===== src/rtl/mesi_pkg.sv =====
// Shared encodings for the MESI cache-line controller: line states, bus
// operations and the controller FSM states.
package mesi_pkg;

    typedef enum logic [2:0] {
        LS_INVALID   = 3'b000,
        LS_MODIFIED  = 3'b001,
        LS_SHARED    = 3'b010,
        LS_EXCLUSIVE = 3'b011
    } line_state_e;

    typedef enum logic [1:0] {
        OP_NONE       = 2'b00,
        OP_READ_MISS  = 2'b01,
        OP_WRITE_MISS = 2'b10,
        OP_INVALIDATE = 2'b11
    } bus_op_e;

    typedef enum logic [1:0] {
        ST_IDLE = 2'b00,
        ST_BUS  = 2'b01,
        ST_DONE = 2'b10
    } ctrl_state_e;

    function automatic logic line_valid(input line_state_e s);
        return (s != LS_INVALID);
    endfunction

endpackage


===== src/rtl/mesi_next_state.sv =====
// Combinational per-line MESI transition and writeback decode, used once for
// the local CPU path and once for the snoop path.
module mesi_next_state
    import mesi_pkg::*;
(
    input  line_state_e cur_i,
    input  logic        snoop_i,
    input  bus_op_e     op_i,
    input  logic        write_i,
    input  logic        shared_i,
    output line_state_e nxt_o,
    output logic        wb_o
);

    // Snoop events demote/invalidate; CPU events upgrade on hit or fill on grant.
    always_comb begin
        nxt_o = cur_i;
        wb_o  = 1'b0;
        if (snoop_i) begin
            case (op_i)
                OP_READ_MISS: begin
                    if (cur_i == LS_MODIFIED || cur_i == LS_EXCLUSIVE) begin
                        nxt_o = LS_SHARED;
                    end else begin
                        nxt_o = cur_i;
                    end
                    wb_o = (cur_i == LS_MODIFIED);
                end
                OP_WRITE_MISS: begin
                    nxt_o = LS_INVALID;
                    wb_o  = (cur_i == LS_MODIFIED);
                end
                OP_INVALIDATE: begin
                    nxt_o = LS_INVALID;
                    wb_o  = 1'b0;
                end
                default: begin
                    nxt_o = cur_i;
                    wb_o  = 1'b0;
                end
            endcase
        end else begin
            case (op_i)
                OP_NONE: begin
                    if (write_i && (cur_i == LS_EXCLUSIVE || cur_i == LS_MODIFIED)) begin
                        nxt_o = LS_MODIFIED;
                    end else begin
                        nxt_o = cur_i;
                    end
                    wb_o = 1'b0;
                end
                OP_READ_MISS: begin
                    nxt_o = shared_i ? LS_SHARED : LS_EXCLUSIVE;
                    wb_o  = (cur_i == LS_MODIFIED);
                end
                OP_WRITE_MISS: begin
                    nxt_o = LS_MODIFIED;
                    wb_o  = (cur_i == LS_MODIFIED);
                end
                OP_INVALIDATE: begin
                    nxt_o = LS_MODIFIED;
                    wb_o  = 1'b0;
                end
                default: begin
                    nxt_o = cur_i;
                    wb_o  = 1'b0;
                end
            endcase
        end
    end

endmodule


===== src/rtl/mesi_cache_ctrl.sv =====
// MESI coherence controller: one outstanding CPU request per time, per-line
// state tracking, bus arbitration and snoop handling every cycle.
module mesi_cache_ctrl
    import mesi_pkg::*;
#(
    parameter int NUM_LINES = 4,
    parameter int IDX_W     = $clog2(NUM_LINES)
) (
    input  logic                   clock_i,
    input  logic                   reset_i,
    input  logic                   cpu_valid_i,
    input  logic                   cpu_write_i,
    input  logic                   cpu_hit_i,
    input  logic [IDX_W-1:0]       cpu_idx_i,
    output logic                   cpu_ready_o,
    output logic                   bus_req_o,
    input  logic                   bus_gnt_i,
    output logic [1:0]             bus_op_o,
    output logic                   bus_wb_o,
    input  logic                   bus_shared_i,
    input  logic                   snoop_valid_i,
    input  logic                   snoop_hit_i,
    input  logic [1:0]             snoop_op_i,
    input  logic [IDX_W-1:0]       snoop_idx_i,
    output logic                   snoop_wb_o,
    output logic [3*NUM_LINES-1:0] line_state_o
);

    ctrl_state_e      state_q, state_d;
    logic [IDX_W-1:0] idx_q, idx_d;
    bus_op_e          op_q, op_d;
    logic             wb_q, wb_d;
    logic             req_q, req_d;
    logic             ready_q, ready_d;
    logic             snoop_wb_q, snoop_wb_d;
    line_state_e      lines_q [NUM_LINES];
    line_state_e      lines_d [NUM_LINES];

    line_state_e      cpu_cur_s, cpu_nxt_s, snp_cur_s, snp_nxt_s;
    bus_op_e          req_op_s, cpu_op_s;
    logic             cpu_wb_s, snp_wb_s;
    logic             accept_s, grant_s, cpu_upd_s, snp_act_s;
    logic [IDX_W-1:0] cpu_upd_idx_s;

    // Request classification and CPU-path operand selection.
    always_comb begin
        accept_s      = (state_q == ST_IDLE) && cpu_valid_i;
        grant_s       = (state_q == ST_BUS) && bus_gnt_i;
        cpu_cur_s     = (state_q == ST_IDLE) ? lines_q[cpu_idx_i] : lines_q[idx_q];
        cpu_upd_idx_s = (state_q == ST_IDLE) ? cpu_idx_i : idx_q;
        req_op_s      = OP_NONE;
        if (cpu_hit_i && line_valid(cpu_cur_s)) begin
            req_op_s = (cpu_write_i && cpu_cur_s == LS_SHARED) ? OP_INVALIDATE : OP_NONE;
        end else begin
            req_op_s = cpu_write_i ? OP_WRITE_MISS : OP_READ_MISS;
        end
        cpu_op_s  = (state_q == ST_IDLE) ? req_op_s : op_q;
        cpu_upd_s = grant_s || (accept_s && req_op_s == OP_NONE);
    end

    mesi_next_state u_cpu_ns (
        .cur_i    (cpu_cur_s),
        .snoop_i  (1'b0),
        .op_i     (cpu_op_s),
        .write_i  (cpu_write_i),
        .shared_i (bus_shared_i),
        .nxt_o    (cpu_nxt_s),
        .wb_o     (cpu_wb_s)
    );

    // A snoop sees the line after a same-cycle local upgrade; a same-line grant overrides it.
    always_comb begin
        snp_cur_s = (cpu_upd_s && snoop_idx_i == cpu_upd_idx_s) ? cpu_nxt_s
                                                                : lines_q[snoop_idx_i];
        snp_act_s = snoop_valid_i && snoop_hit_i && line_valid(snp_cur_s)
                    && !(grant_s && snoop_idx_i == idx_q);
    end

    mesi_next_state u_snoop_ns (
        .cur_i    (snp_cur_s),
        .snoop_i  (1'b1),
        .op_i     (bus_op_e'(snoop_op_i)),
        .write_i  (1'b0),
        .shared_i (1'b0),
        .nxt_o    (snp_nxt_s),
        .wb_o     (snp_wb_s)
    );

    // Line-state next values and controller FSM next-state.
    always_comb begin
        state_d    = state_q;
        idx_d      = idx_q;
        op_d       = op_q;
        wb_d       = wb_q;
        req_d      = req_q;
        ready_d    = (state_q == ST_DONE);
        snoop_wb_d = snp_act_s && snp_wb_s;
        for (int i = 0; i < NUM_LINES; i++) begin
            lines_d[i] = (snp_act_s && snoop_idx_i == IDX_W'(i)) ? snp_nxt_s :
                         (cpu_upd_s && cpu_upd_idx_s == IDX_W'(i)) ? cpu_nxt_s :
                         lines_q[i];
        end
        case (state_q)
            ST_IDLE: begin
                if (accept_s) begin
                    idx_d = cpu_idx_i;
                    if (req_op_s == OP_NONE) begin
                        state_d = ST_DONE;
                    end else begin
                        state_d = ST_BUS;
                        op_d    = req_op_s;
                        wb_d    = cpu_wb_s;
                        req_d   = 1'b1;
                    end
                end else begin
                    state_d = ST_IDLE;
                end
            end
            ST_BUS: begin
                if (grant_s) begin
                    state_d = ST_DONE;
                    op_d    = OP_NONE;
                    wb_d    = 1'b0;
                    req_d   = 1'b0;
                end else if (op_q == OP_INVALIDATE && snp_act_s && snoop_idx_i == idx_q
                             && snp_nxt_s == LS_INVALID) begin
                    // Our shared copy was lost, so the upgrade must refetch the line.
                    op_d = OP_WRITE_MISS;
                end else begin
                    op_d = op_q;
                end
            end
            ST_DONE: begin
                state_d = ST_IDLE;
            end
            default: begin
                state_d = ST_IDLE;
                op_d    = OP_NONE;
                wb_d    = 1'b0;
                req_d   = 1'b0;
            end
        endcase
    end

    // State and output registers.
    always_ff @(posedge clock_i or posedge reset_i) begin
        if (reset_i) begin
            state_q    <= ST_IDLE;
            idx_q      <= '0;
            op_q       <= OP_NONE;
            wb_q       <= 1'b0;
            req_q      <= 1'b0;
            ready_q    <= 1'b0;
            snoop_wb_q <= 1'b0;
            for (int i = 0; i < NUM_LINES; i++) begin
                lines_q[i] <= LS_INVALID;
            end
        end else begin
            state_q    <= state_d;
            idx_q      <= idx_d;
            op_q       <= op_d;
            wb_q       <= wb_d;
            req_q      <= req_d;
            ready_q    <= ready_d;
            snoop_wb_q <= snoop_wb_d;
            for (int i = 0; i < NUM_LINES; i++) begin
                lines_q[i] <= lines_d[i];
            end
        end
    end

    assign cpu_ready_o = ready_q;
    assign bus_req_o   = req_q;
    assign bus_op_o    = op_q;
    assign bus_wb_o    = wb_q;
    assign snoop_wb_o  = snoop_wb_q;

    for (genvar g = 0; g < NUM_LINES; g++) begin : g_pack
        assign line_state_o[3*g +: 3] = lines_q[g];
    end

endmodule

===== config.mk =====
export PLATFORM = ihp-sg13g2
export DESIGN_NAME = mesi_cache_ctrl
export DESIGN_NICKNAME = d
export VERILOG_FILES = /design/src/rtl/mesi_pkg.sv /design/src/rtl/mesi_next_state.sv /design/src/rtl/mesi_cache_ctrl.sv
export SDC_FILE = /design/constraint.sdc
export NUM_CORES = 1
export LEC_CHECK = 0
export ABC_AREA = 1
export BUFFER_PORTS_ARGS = -buffer_cell sg13g2_buf_2
export CORE_MARGIN = 20
export CORE_UTILIZATION = 62
export CTS_CLUSTER_DIAMETER = 30
export CTS_CLUSTER_SIZE = 4
export DETAILED_ROUTE_END_ITERATION = 10
export PLACE_DENSITY = 0.9
export SLEW_MARGIN = 10
export SYNTH_ARGS = -nofsm -noshare
export SYNTH_HDL_FRONTEND = slang
export SYNTH_SLANG_ARGS = --single-unit

===== constraint.sdc =====
create_clock -name clock_i -period 3 [get_ports clock_i]
set_input_delay 0.15 -clock clock_i [delete_from_list [all_inputs] [get_ports clock_i]]
set_output_delay 0.15 -clock clock_i [all_outputs]
set_load 0.01 [all_outputs]

==> summary.md, run 1 <==
| Metric | Value |
|---|---|
| Mean Syn Cell Area | `11.6 µm²` |
| Final Critical Period | `2.21 ns` |
| Avg WL per Cell | `21.5 µm` |
| Grt ovf | `0` |
| Clock Skew | `0.00491 ns` |
| Antenna diodes | `0` |
| CTS tree | `done` |
| GRT Util Overall | `8.24%` |
| Syn Inst Count | `285` |
| DIE WIDTH | `113 µm` |
| Clock share of power | `8.1%` |
| Sequential area share after synthesis | `32.6%` |
| Actual slew at the worst max-slew pin | `0.264 ns` |
| Placed cell count | `319` |
| Flops & latches, synth | `22` |
| Final hold violations | `0` |
| WHS Path Cells | `4` |
| FF-to-FF path depth | `20` |
| Most common cell on crit path | `nor2_2` |
| Die height | `113 µm` |
| Post-detail-place hpwl | `5710 µm` |
| Switching Fraction | `41.7%` |
| Final Non-Filler Cells | `326` |
| Cts hold-fix bufs | `0` |
| Setup TNS | `0 ns` |
| Comb pwr share | `50.2%` |
| Ratio of cells with drive above 1 in the final layout | `20.6%` |
| CTS Buffer Depth | `2` |
| P_sw | `0.000668 W` |
| Hold path start | `snoop_op_i[1]` |
| Yosys cell types | `26` |
| Yosys warning count | `1` |
| Maximum number of pins on one net before global-route repair | `9` |
| Postcts setup bufs | `0` |
| Vias/cell | `6.02` |
| Post-Synthesis Cell Area | `3310 µm²` |
| Reg-to-Reg Start | `state_q[0]$_DFFE_PP0P_` |
| Outcome | `completed` |
| Root buffer cell | `buf_4` |
| # fillers | `262` |
| Period utilization | `73.8%` |
| # nets final | `341` |
| Rows | `18` |
| FF-to-FF End | `line_state_o[5]$_DFFE_PP0P_` |
| Worst Path Max Fanout | `7` |
| DRT iter0 DRCs | `175` |
| Max-slew violation count | `0` |
| H-tree lvl count | `2` |
| CP max-delay cell | `dfrbpq_1` |
| Vias in the first global route | `1,956` |
| Critical Path AT | `2.28 ns` |
| Io pins | `33` |
| Sequential Area | `1080 µm²` |
| VDD IR max | `5.24 mV` |
| Critical path, cell by cell | `nor2_2 > buf_1 > nor2_2 > inv_1 > nor2_1 > nor2_2 > nand3_1 > xnor2_1 > nor2_2 > nor2b_1 > nand3_1 > nand2_2 > nand2_2 > nand2_2 > nor2_2 > nor2_2 > nand2_2 > inv_2 > nand2_1 > a21oi_1` |
| Rel. slew slack | `89.5%` |
| TritonCTS Buffers | `5` |
| Detailed Routing Iterations Pass 1 | `4` |
| Std-Cell Core Area | `4930 µm²` |
| Maximum clock frequency | `452 MHz` |
| Pins over their fanout limit | `0` |
| Lkg Pwr | `92.7 nW` |
| Max incr delay on CP | `0.23 ns` |
| TAP cells | `0` |
| Endpoints failing setup | `0` |
| Setup CP Type | `reg -> reg` |
| Sinks on Clock Net | `22` |
| Min-delay worst type | `in -> reg` |
| Post-CTS sizing | `0` |
| Internal power | `0.000934 W` |
| Clock latency on the worst-skew pair | `0.19 ns` |
| PD cells | `436 nW/µm²` |
| Number of remaining DRC errors | `0` |
| RSZ-0062 raised after global routing | `no` |
| Final wirelength | `7020 µm` |
| First-pass GRT wire length | `11,600 µm` |
| Syn nets | `300` |
| Initial antenna violation count | `0` |
| Vias | `1,962` |
| PortBufs | `32` |
| DRT antenna net count | `0` |
| Final GP Congestion | `0.500` |
| CP Capture Type | `flop` |
| Req. time, crit path | `3.07 ns` |
| Total die area | `12,800 µm²` |
| Worst-path clk slew | `0.05 ns` |
| Seq pwr share | `41.6%` |
| Crit start category | `flop` |
| Max Cap Viol | `0` |
| R2R setup slack | `0.79 ns` |
| Area Overhead vs Synth | `11.0%` |
| Multi-input gate area | `2000 µm²` |
| Starting Density | `67.0%` |
| Hold worst-path end | `snoop_wb_o$_DFF_PP0_` |
worst max path at each step:
| stage | endpoint | cells after the start | slack (ns) | from |
|---|---|---|---|---|
| after floorplan | line_state_o[6]$_DFFE_PP0P_ | 20 | 1.27 | state_q[0]$_DFFE_PP0P_ |
| after global placement | line_state_o[5]$_DFFE_PP0P_ | 20 | 0.96 | state_q[0]$_DFFE_PP0P_ |
| after detailed placement | line_state_o[2]$_DFFE_PP0P_ | 20 | 0.86 | state_q[0]$_DFFE_PP0P_ |
| after CTS | line_state_o[2]$_DFFE_PP0P_ | 19 | 0.82 | state_q[0]$_DFFE_PP0P_ |
| after global routing | line_state_o[10]$_DFFE_PP0P_ | 19 | 0.61 | state_q[0]$_DFFE_PP0P_ |
| final | line_state_o[5]$_DFFE_PP0P_ | 20 | 0.79 | state_q[0]$_DFFE_PP0P_ |
flip-flops by register name, indices dropped and copies added (netlist names):
| name | cells |
|---|---|
| bus_req_o | 1 |
| bus_wb_o | 1 |
| bus_op_o | 2 |
| state_q | 2 |
| idx_q | 2 |
| snoop_wb_o | 1 |
| cpu_ready_o | 1 |
| line_state_o | 12 |
Yosys cell counts (all sizes together):
cell	number	area (µm²)
nand2	101	777
inv	34	192
nand3	30	272
nor2	27	218
dfrbpq	22	1080
o21ai	17	154
a21oi	14	143
nor2b	8	83.5
a22oi	6	65.1
nand2b	6	59.9
xnor2	6	87.1
and2	3	27.2
nor3	3	34.5
buf	2	38.1
nand3b	2	25.4
nand4	2	21.8
a221oi	1	14.5
xor2	1	14.5
power by group through the flow:
stage / combinational (W) / sequential [W] / clock, W
floorplan: 0.000581 / 0.000653 / 0
global route: 0.000899 / 0.000681 / 0.000147
finish: 0.000805 / 0.000667 / 0.000131
CTS: 0.000798 / 0.000667 / 0.000134
detailed placement: 0.000792 / 0.000672 / 0
global placement: 0.000773 / 0.000669 / 0
cell families after synthesis:
group,count (synthesis),synth area share (%)
xor+xnor,7,3.07
buf+inv,36,6.97
flops,22,32.6
simple gates,182,45.9
compound gates,38,11.4
metal layers:
metal / vias up / global-route usage [%] / routed length (µm)
Metal1: 1018 / - / -
Metal4: 0 / 0.422 / 386
Metal3: 62 / 12.6 / 3240
Metal2: 882 / 21.1 / 3400
Metal5: - / 0 / 0
worst max-delay path, delay by kind of cell, from the launching register on:
family	cells	cell delay (ns)
buffers and inverters	3	0.28
xor gates and xnor gates	1	0.12
DFF	1	0.23
and+or+nand+nor	15	1.40
AOI/OAI and AO/OA	1	0.08
area by class of cell:
type	instances	share of cell area, %
multi-input combinational	227	54.4
sequential	22	29.4
timing repair buffer	36	8.70
inverter	34	5.24
clock buffer	5	1.98
clock inverter	2	0.297
metrics by stage:
stage	area, µm²	util, %	total power, W	setup WS [ns]	hold slack [ns]
after floorplan	3310	-	0.00123	1.27	0.281
after global placement	3590	72.7	0.00144	0.956	0.275
after detailed placement	3590	72.7	0.00146	0.862	0.281
after CTS	3670	74.4	0.00160	0.822	0.176
after global routing	3670	74.4	0.00173	0.610	0.175
final	3670	74.4	0.00160	0.787	0.182
cell usage in the layout (no fill, tap or decap), types with 3 or more instances in the layout:
cell      count
nor2_2        6
o21ai_1      17
nor2b_1       5
inv_2         4
buf_4         5
a21oi_2       3
a21oi_1      11
a22oi_1       6
buf_2        32
nand3_1      30
xnor2_1       6
and2_1        3
inv_1        32
nand2_1      89
nor2_1       21
nor2b_2       3
buf_1         4
nand2_2      12
nand2b_1      5
dfrbpq_1     22
(Power assumes the default switching activity.)
==> inputs of run 2 (changes only) <==
Settings changed: CORE_ASPECT_RATIO from default to 1.4, CORE_UTILIZATION 62 to 52, PLACE_DENSITY 0.9 to 0.8.
Clock period 3 ns to 1.85 ns, I/O delays scaled along.
==> summary.md, run 2 (synthesized netlist as in run 1, its figures left out) <==
| Metric | Value |
|---|---|
| Commonest non-fill, non-tap cell in the layout | `nand2_1` |
| FF-to-FF End | `line_state_o[0]$_DFFE_PP0P_` |
| Grt ovf | `0` |
| Clock latency on the worst-skew pair | `0.19 ns` |
| # fillers | `344` |
| Power Total | `0.00298 W` |
| PortBufs | `32` |
| Hold path start | `cpu_valid_i` |
| Area Overhead vs Synth | `25.3%` |
| CTS Buffer Depth | `2` |
| Crit start category | `flop` |
| Final worst slack | `-0.105 ns` |
| FF-to-FF path depth | `18` |
| Final Critical Period | `1.96 ns` |
| Initial antenna violation count | `0` |
| Vias in the first global route | `1,940` |
| Critical Path AT | `2.02 ns` |
| Ratio of cells with drive above 1 in the final layout | `30.6%` |
| Outcome | `complete, but fails checks` |
| Pins over their fanout limit | `0` |
| Total die area | `14,400 µm²` |
| Failing checks | `negative setup slack` |
| Setup TNS | `-0.970 ns` |
| Max Cap Viol | `0` |
| Worst Path Max Fanout | `8` |
| Post-layout util | `67.9%` |
| Final GP Congestion | `0.497` |
| Clock Skew | `0.00101 ns` |
| Final wirelength | `8200 µm` |
| Number of remaining DRC errors | `0` |
| Root buffer cell | `buf_4` |
| Reg-to-Reg Start | `idx_q[0]$_DFFE_PP0P_` |
| Leading cell types in the layout, fill and taps excluded | `68 x nand2_1, 40 x buf_2, 38 x buf_1, 33 x nand2_2, 30 x nand3_1` |
| Detailed Routing Iterations Pass 1 | `4` |
| Endpoints failing setup | `14` |
| Actual slew at the worst max-slew pin | `0.263 ns` |
| CP Capture Type | `flop` |
| Post-detail-place hpwl | `6300 µm` |
| Worst-path clk slew | `0.04 ns` |
| DRT antenna net count | `0` |
| Req. time, crit path | `1.92 ns` |
| Antenna diodes | `0` |
| Io pins | `33` |
| Vias/cell | `5.92` |
| Vias | `2,183` |
| CTS tree | `done` |
| Rel. slew slack | `89.5%` |
| First-pass GRT wire length | `12,100 µm` |
| Starting Density | `54.2%` |
| Sinks on Clock Net | `22` |
| Rows | `24` |
| Maximum number of pins on one net before global-route repair | `9` |
| Min-delay worst type | `in -> reg` |
| Std-Cell Core Area | `6100 µm²` |
| Maximum clock frequency | `511 MHz` |
| TritonCTS Buffers | `5` |
| PD cells | `720 nW/µm²` |
| Max-slew violation count | `0` |
| DIE WIDTH | `107 µm` |
| VDD IR max | `9.05 mV` |
| GRT Util Overall | `7.79%` |
| RSZ-0062 raised after global routing | `yes` |
| TAP cells | `0` |
| # nets final | `384` |
| Dpl cell area | `3710 µm²` |
| DRT iter0 DRCs | `221` |
| Final Cell Area | `4140 µm²` |
| Die height | `134 µm` |
| Avg WL per Cell | `22.2 µm` |
| Hold_ws | `0.151 ns` |
| Final hold violations | `0` |
| H-tree lvl count | `2` |
| Hold worst-path end | `idx_q[1]$_DFFE_PP0P_` |
| WHS Path Cells | `3` |
| Period utilization | `106%` |
| R2R setup slack | `-0.11 ns` |
| Setup CP Type | `reg -> reg` |
| Max FFs per register | `12` |
| Lkg Pwr | `139 nW` |
## run 2: cell type report
type	instances	area [µm²]	share of cell area [%]
Clock inverter	2	10.9	0.263
Clock buffer	5	72.6	1.75
Inverter	34	201	4.86
Multi-Input combinational cell	227	2110	50.9
Sequential cell	22	1090	26.3
Timing Repair Buffer	79	662	16.0
## run 2: worst max-delay path, stage by stage, from the launching register on
cell      delay (ns)
dfrbpq_2        0.23
o21ai_1         0.16
nor2_2          0.07
nor2_2          0.10
nand3_1         0.14
buf_1           0.10
xnor2_1         0.09
nand2_1         0.06
nand2_2         0.05
nand2_1         0.05
nand3_1         0.14
nand2_1         0.10
nand2_2         0.08
nor2_2          0.11
nor2_2          0.08
nand2_2         0.08
buf_1           0.10
nor2_2          0.03
a21oi_1         0.07
## run 2: worst max path at each step
| stage | slack, ns | end | startpoint |
|---|---|---|---|
| finish | -0.11 | line_state_o[0]$_DFFE_PP0P_ | idx_q[0]$_DFFE_PP0P_ |
| global route | -0.24 | line_state_o[1]$_DFFE_PP0P_ | idx_q[0]$_DFFE_PP0P_ |
| CTS | -0.00008 | line_state_o[8]$_DFFE_PP0P_ | line_state_o[7]$_DFFE_PP0P_ |
| detailed placement | -0.06 | bus_op_o[1]$_DFFE_PP0P_ | state_q[0]$_DFFE_PP0P_ |
| global placement | -0.02 | bus_op_o[1]$_DFFE_PP0P_ | idx_q[0]$_DFFE_PP0P_ |
| floorplan | 0.12 | line_state_o[6]$_DFFE_PP0P_ | state_q[0]$_DFFE_PP0P_ |
## run 2: per-layer routing
layer | vias up | global-route usage, % | share of wire [%] | routed length, µm
Metal2 | 953 | 22.0 | 54 | 4460
Metal4 | 0 | 0.805 | 11 | 931
Metal3 | 128 | 9.85 | 34 | 2810
Metal5 | - | 0 | 0 | 0
Metal1 | 1102 | - | - | -
## run 2: what timing repair did
item,in CTS,in global routing
hold buffers,0,0
setup endpoints to repair,13,14
gates resized for setup,8,39
setup buffers,18,11
pin swaps,9,18
## run 2: power breakdown
group | switching, W | internal (W) | total, W
logic | 0.000984 | 0.000707 | 0.00169
registers | 0.000144 | 0.000932 | 0.00108
clock network | 0.000112 | 0.000103 | 0.000215
## run 2: per-stage QoR
step           instances  setup WS [ns]
2_1_floorplan        285          0.119
6_report             369         -0.105
3_5_place_dp         336        -0.0617
3_3_place_gp         336        -0.0250
4_1_cts              361     -0.0000830
5_1_grt              369         -0.244
==> inputs of run 3 (changes only) <==
Settings changed: MAX_ROUTING_LAYER from default to Metal4.
==> summary.md, run 3 (synthesized netlist as in run 1, its figures left out) <==
| Metric | Value |
|---|---|
| Vias/cell | `5.95` |
| Most common cell on crit path | `nor2_2` |
| CP top delay family | `simple AND/OR/NAND/NOR gates` |
| Ratio of cells with drive above 1 in the final layout | `30.6%` |
| Starting Density | `54.2%` |
| Crit start category | `flop` |
| Root buffer cell | `buf_4` |
| Avg WL per Cell | `22.3 µm` |
| PD cells | `721 nW/µm²` |
| VDD IR max | `9.04 mV` |
| Die height | `134 µm` |
| TAP cells | `0` |
| Pins over their fanout limit | `0` |
| Max Cap Viol | `0` |
| CP Capture Type | `flop` |
| PortBufs | `32` |
| Req. time, crit path | `1.92 ns` |
| Rows | `24` |
| Clock latency on the worst-skew pair | `0.19 ns` |
| Sinks on Clock Net | `22` |
| Setup CP Type | `reg -> reg` |
| Rel. slew slack | `89.6%` |
| Pre-CTS setup slack | `-0.0617 ns` |
| Worst Path Max Fanout | `8` |
| Lkg Pwr | `139 nW` |
| Outcome | `complete, but fails checks` |
| Cts hold-fix bufs | `0` |
| Period utilization | `106%` |
| RSZ-0062 raised after global routing | `yes` |
| Dpl cell area | `3710 µm²` |
| H-tree lvl count | `2` |
| Final Non-Filler Cells | `369` |
| # fillers | `344` |
| Total die area | `14,400 µm²` |
| Commonest non-fill, non-tap cell in the layout | `nand2_1` |
| DRT antenna net count | `0` |
| Maximum clock frequency | `508 MHz` |
| Critical path, cell by cell | `o21ai_1 > nor2_2 > nor2_2 > nand3_1 > buf_1 > xnor2_1 > nand2_1 > nand2_2 > nand2_1 > nand3_1 > nand2_1 > nand2_2 > nor2_2 > nor2_2 > nand2_2 > buf_1 > nor2_2 > a21oi_1` |
| Failing checks | `negative setup slack` |
| Min-delay worst type | `in -> reg` |
| CTS tree | `done` |
| Max FFs per register | `12` |
| Actual slew at the worst max-slew pin | `0.262 ns` |
| DIE WIDTH | `107 µm` |
| Final GP Congestion | `0.612` |
| Grt ovf | `0` |
| Worst-path clk slew | `0.05 ns` |
| Setup TNS | `-1.15 ns` |
| Max incr delay on CP | `0.23 ns` |
| Maximum number of pins on one net before global-route repair | `9` |
| Final worst slack | `-0.117 ns` |
| Max-slew violation count | `0` |
| DRT iter0 DRCs | `208` |
| Area Overhead vs Synth | `25.3%` |
| Detailed Routing Iterations Pass 1 | `4` |
| Placed cell count | `336` |
| Vias in the first global route | `1,941` |
| Io pins | `33` |
| CTS Buffer Depth | `2` |
| Worst Path Buf+Inv | `2` |
| Post-detail-place hpwl | `6300 µm` |
| Vias | `2,195` |
| Antenna diodes | `0` |
| Clock Skew | `0.00233 ns` |
| Leading cell types in the layout, fill and taps excluded | `68 x nand2_1, 40 x buf_2, 38 x buf_1, 33 x nand2_2, 30 x nand3_1` |
| Final Critical Period | `1.97 ns` |
| CP max-delay cell | `dfrbpq_2` |
| Endpoints failing setup | `14` |
| Number of remaining DRC errors | `0` |
| Final hold violations | `0` |
| Power Total | `0.00298 W` |
| TritonCTS Buffers | `5` |
| Final Cell Area | `4140 µm²` |
| Std-Cell Core Area | `6100 µm²` |
| Final wirelength | `8220 µm` |
| Initial antenna violation count | `0` |
| First-pass GRT wire length | `12,100 µm` |
| # nets final | `384` |
| Critical Path AT | `2.04 ns` |
| GRT Util Overall | `10.8%` |
run 3: cell counts in the layout (fill, tap and decap cells not counted):
Identical to the previous run, type by type.
run 3: worst paths after layout:
path / start / end / slack (ns) / depth (start not counted)
setup reg to reg: idx_q[0]$_DFFE_PP0P_ / line_state_o[0]$_DFFE_PP0P_ / -0.12 / 18
hold / removal: cpu_valid_i / idx_q[1]$_DFFE_PP0P_ / 0.15 / 3
min in group asynchronous: reset_i / line_state_o[1]$_DFFE_PP0P_ / 0.28 / 2
setup / recovery: idx_q[0]$_DFFE_PP0P_ / line_state_o[0]$_DFFE_PP0P_ / -0.12 / 18
max in group asynchronous: reset_i / state_q[1]$_DFFE_PP0P_ / 1.26 / 3
hold reg to reg: bus_req_o$_DFFE_PP0P_ / bus_req_o$_DFFE_PP0P_ / 0.29 / 2
run 3: worst min-delay path, cell delays in order:
cell and delay (ns):
buf_2 0.06, nand2_1 0.09, o21ai_1 0.07
run 3: timing repair:
action                     in CTS  in global routing
pin swaps                       9                 18
setup buffers                  18                 11
setup endpoints to repair      13                 14
gates resized for setup         8                 39
run 3: layout make-up:
cell class / count / area [µm²] / area share [%]
inverters: 34 / 201 / 4.86
repair buffers: 79 / 662 / 16.0
flip-flops and latches: 22 / 1090 / 26.3
multi-input cells: 227 / 2110 / 50.9
clock buffers: 5 / 72.6 / 1.75
clock inverters: 2 / 10.9 / 0.263
run 3: per-layer routing:
metal	global-route usage, %	vias up	routed length [µm]
Metal4	0.805	0	840
Metal3	9.80	125	2810
Metal2	22.1	967	4560
Metal5	-	-	0
Metal1	-	1103	-
run 3: report_power, final:
part | internal [W] | switching (W)
Clock | 0.000103 | 0.000110
Combinational | 0.000707 | 0.000990
Sequential | 0.000932 | 0.000143
Total | 0.00174 | 0.00124
run 3: per-stage QoR:
stage / utilization, % / hold slack [ns]
2_1_floorplan: - / 0.224
5_1_grt: 67.9 / 0.155
3_3_place_gp: 60.9 / 0.277
4_1_cts: 64.8 / 0.143
6_report: 67.9 / 0.153
3_5_place_dp: 60.9 / 0.282
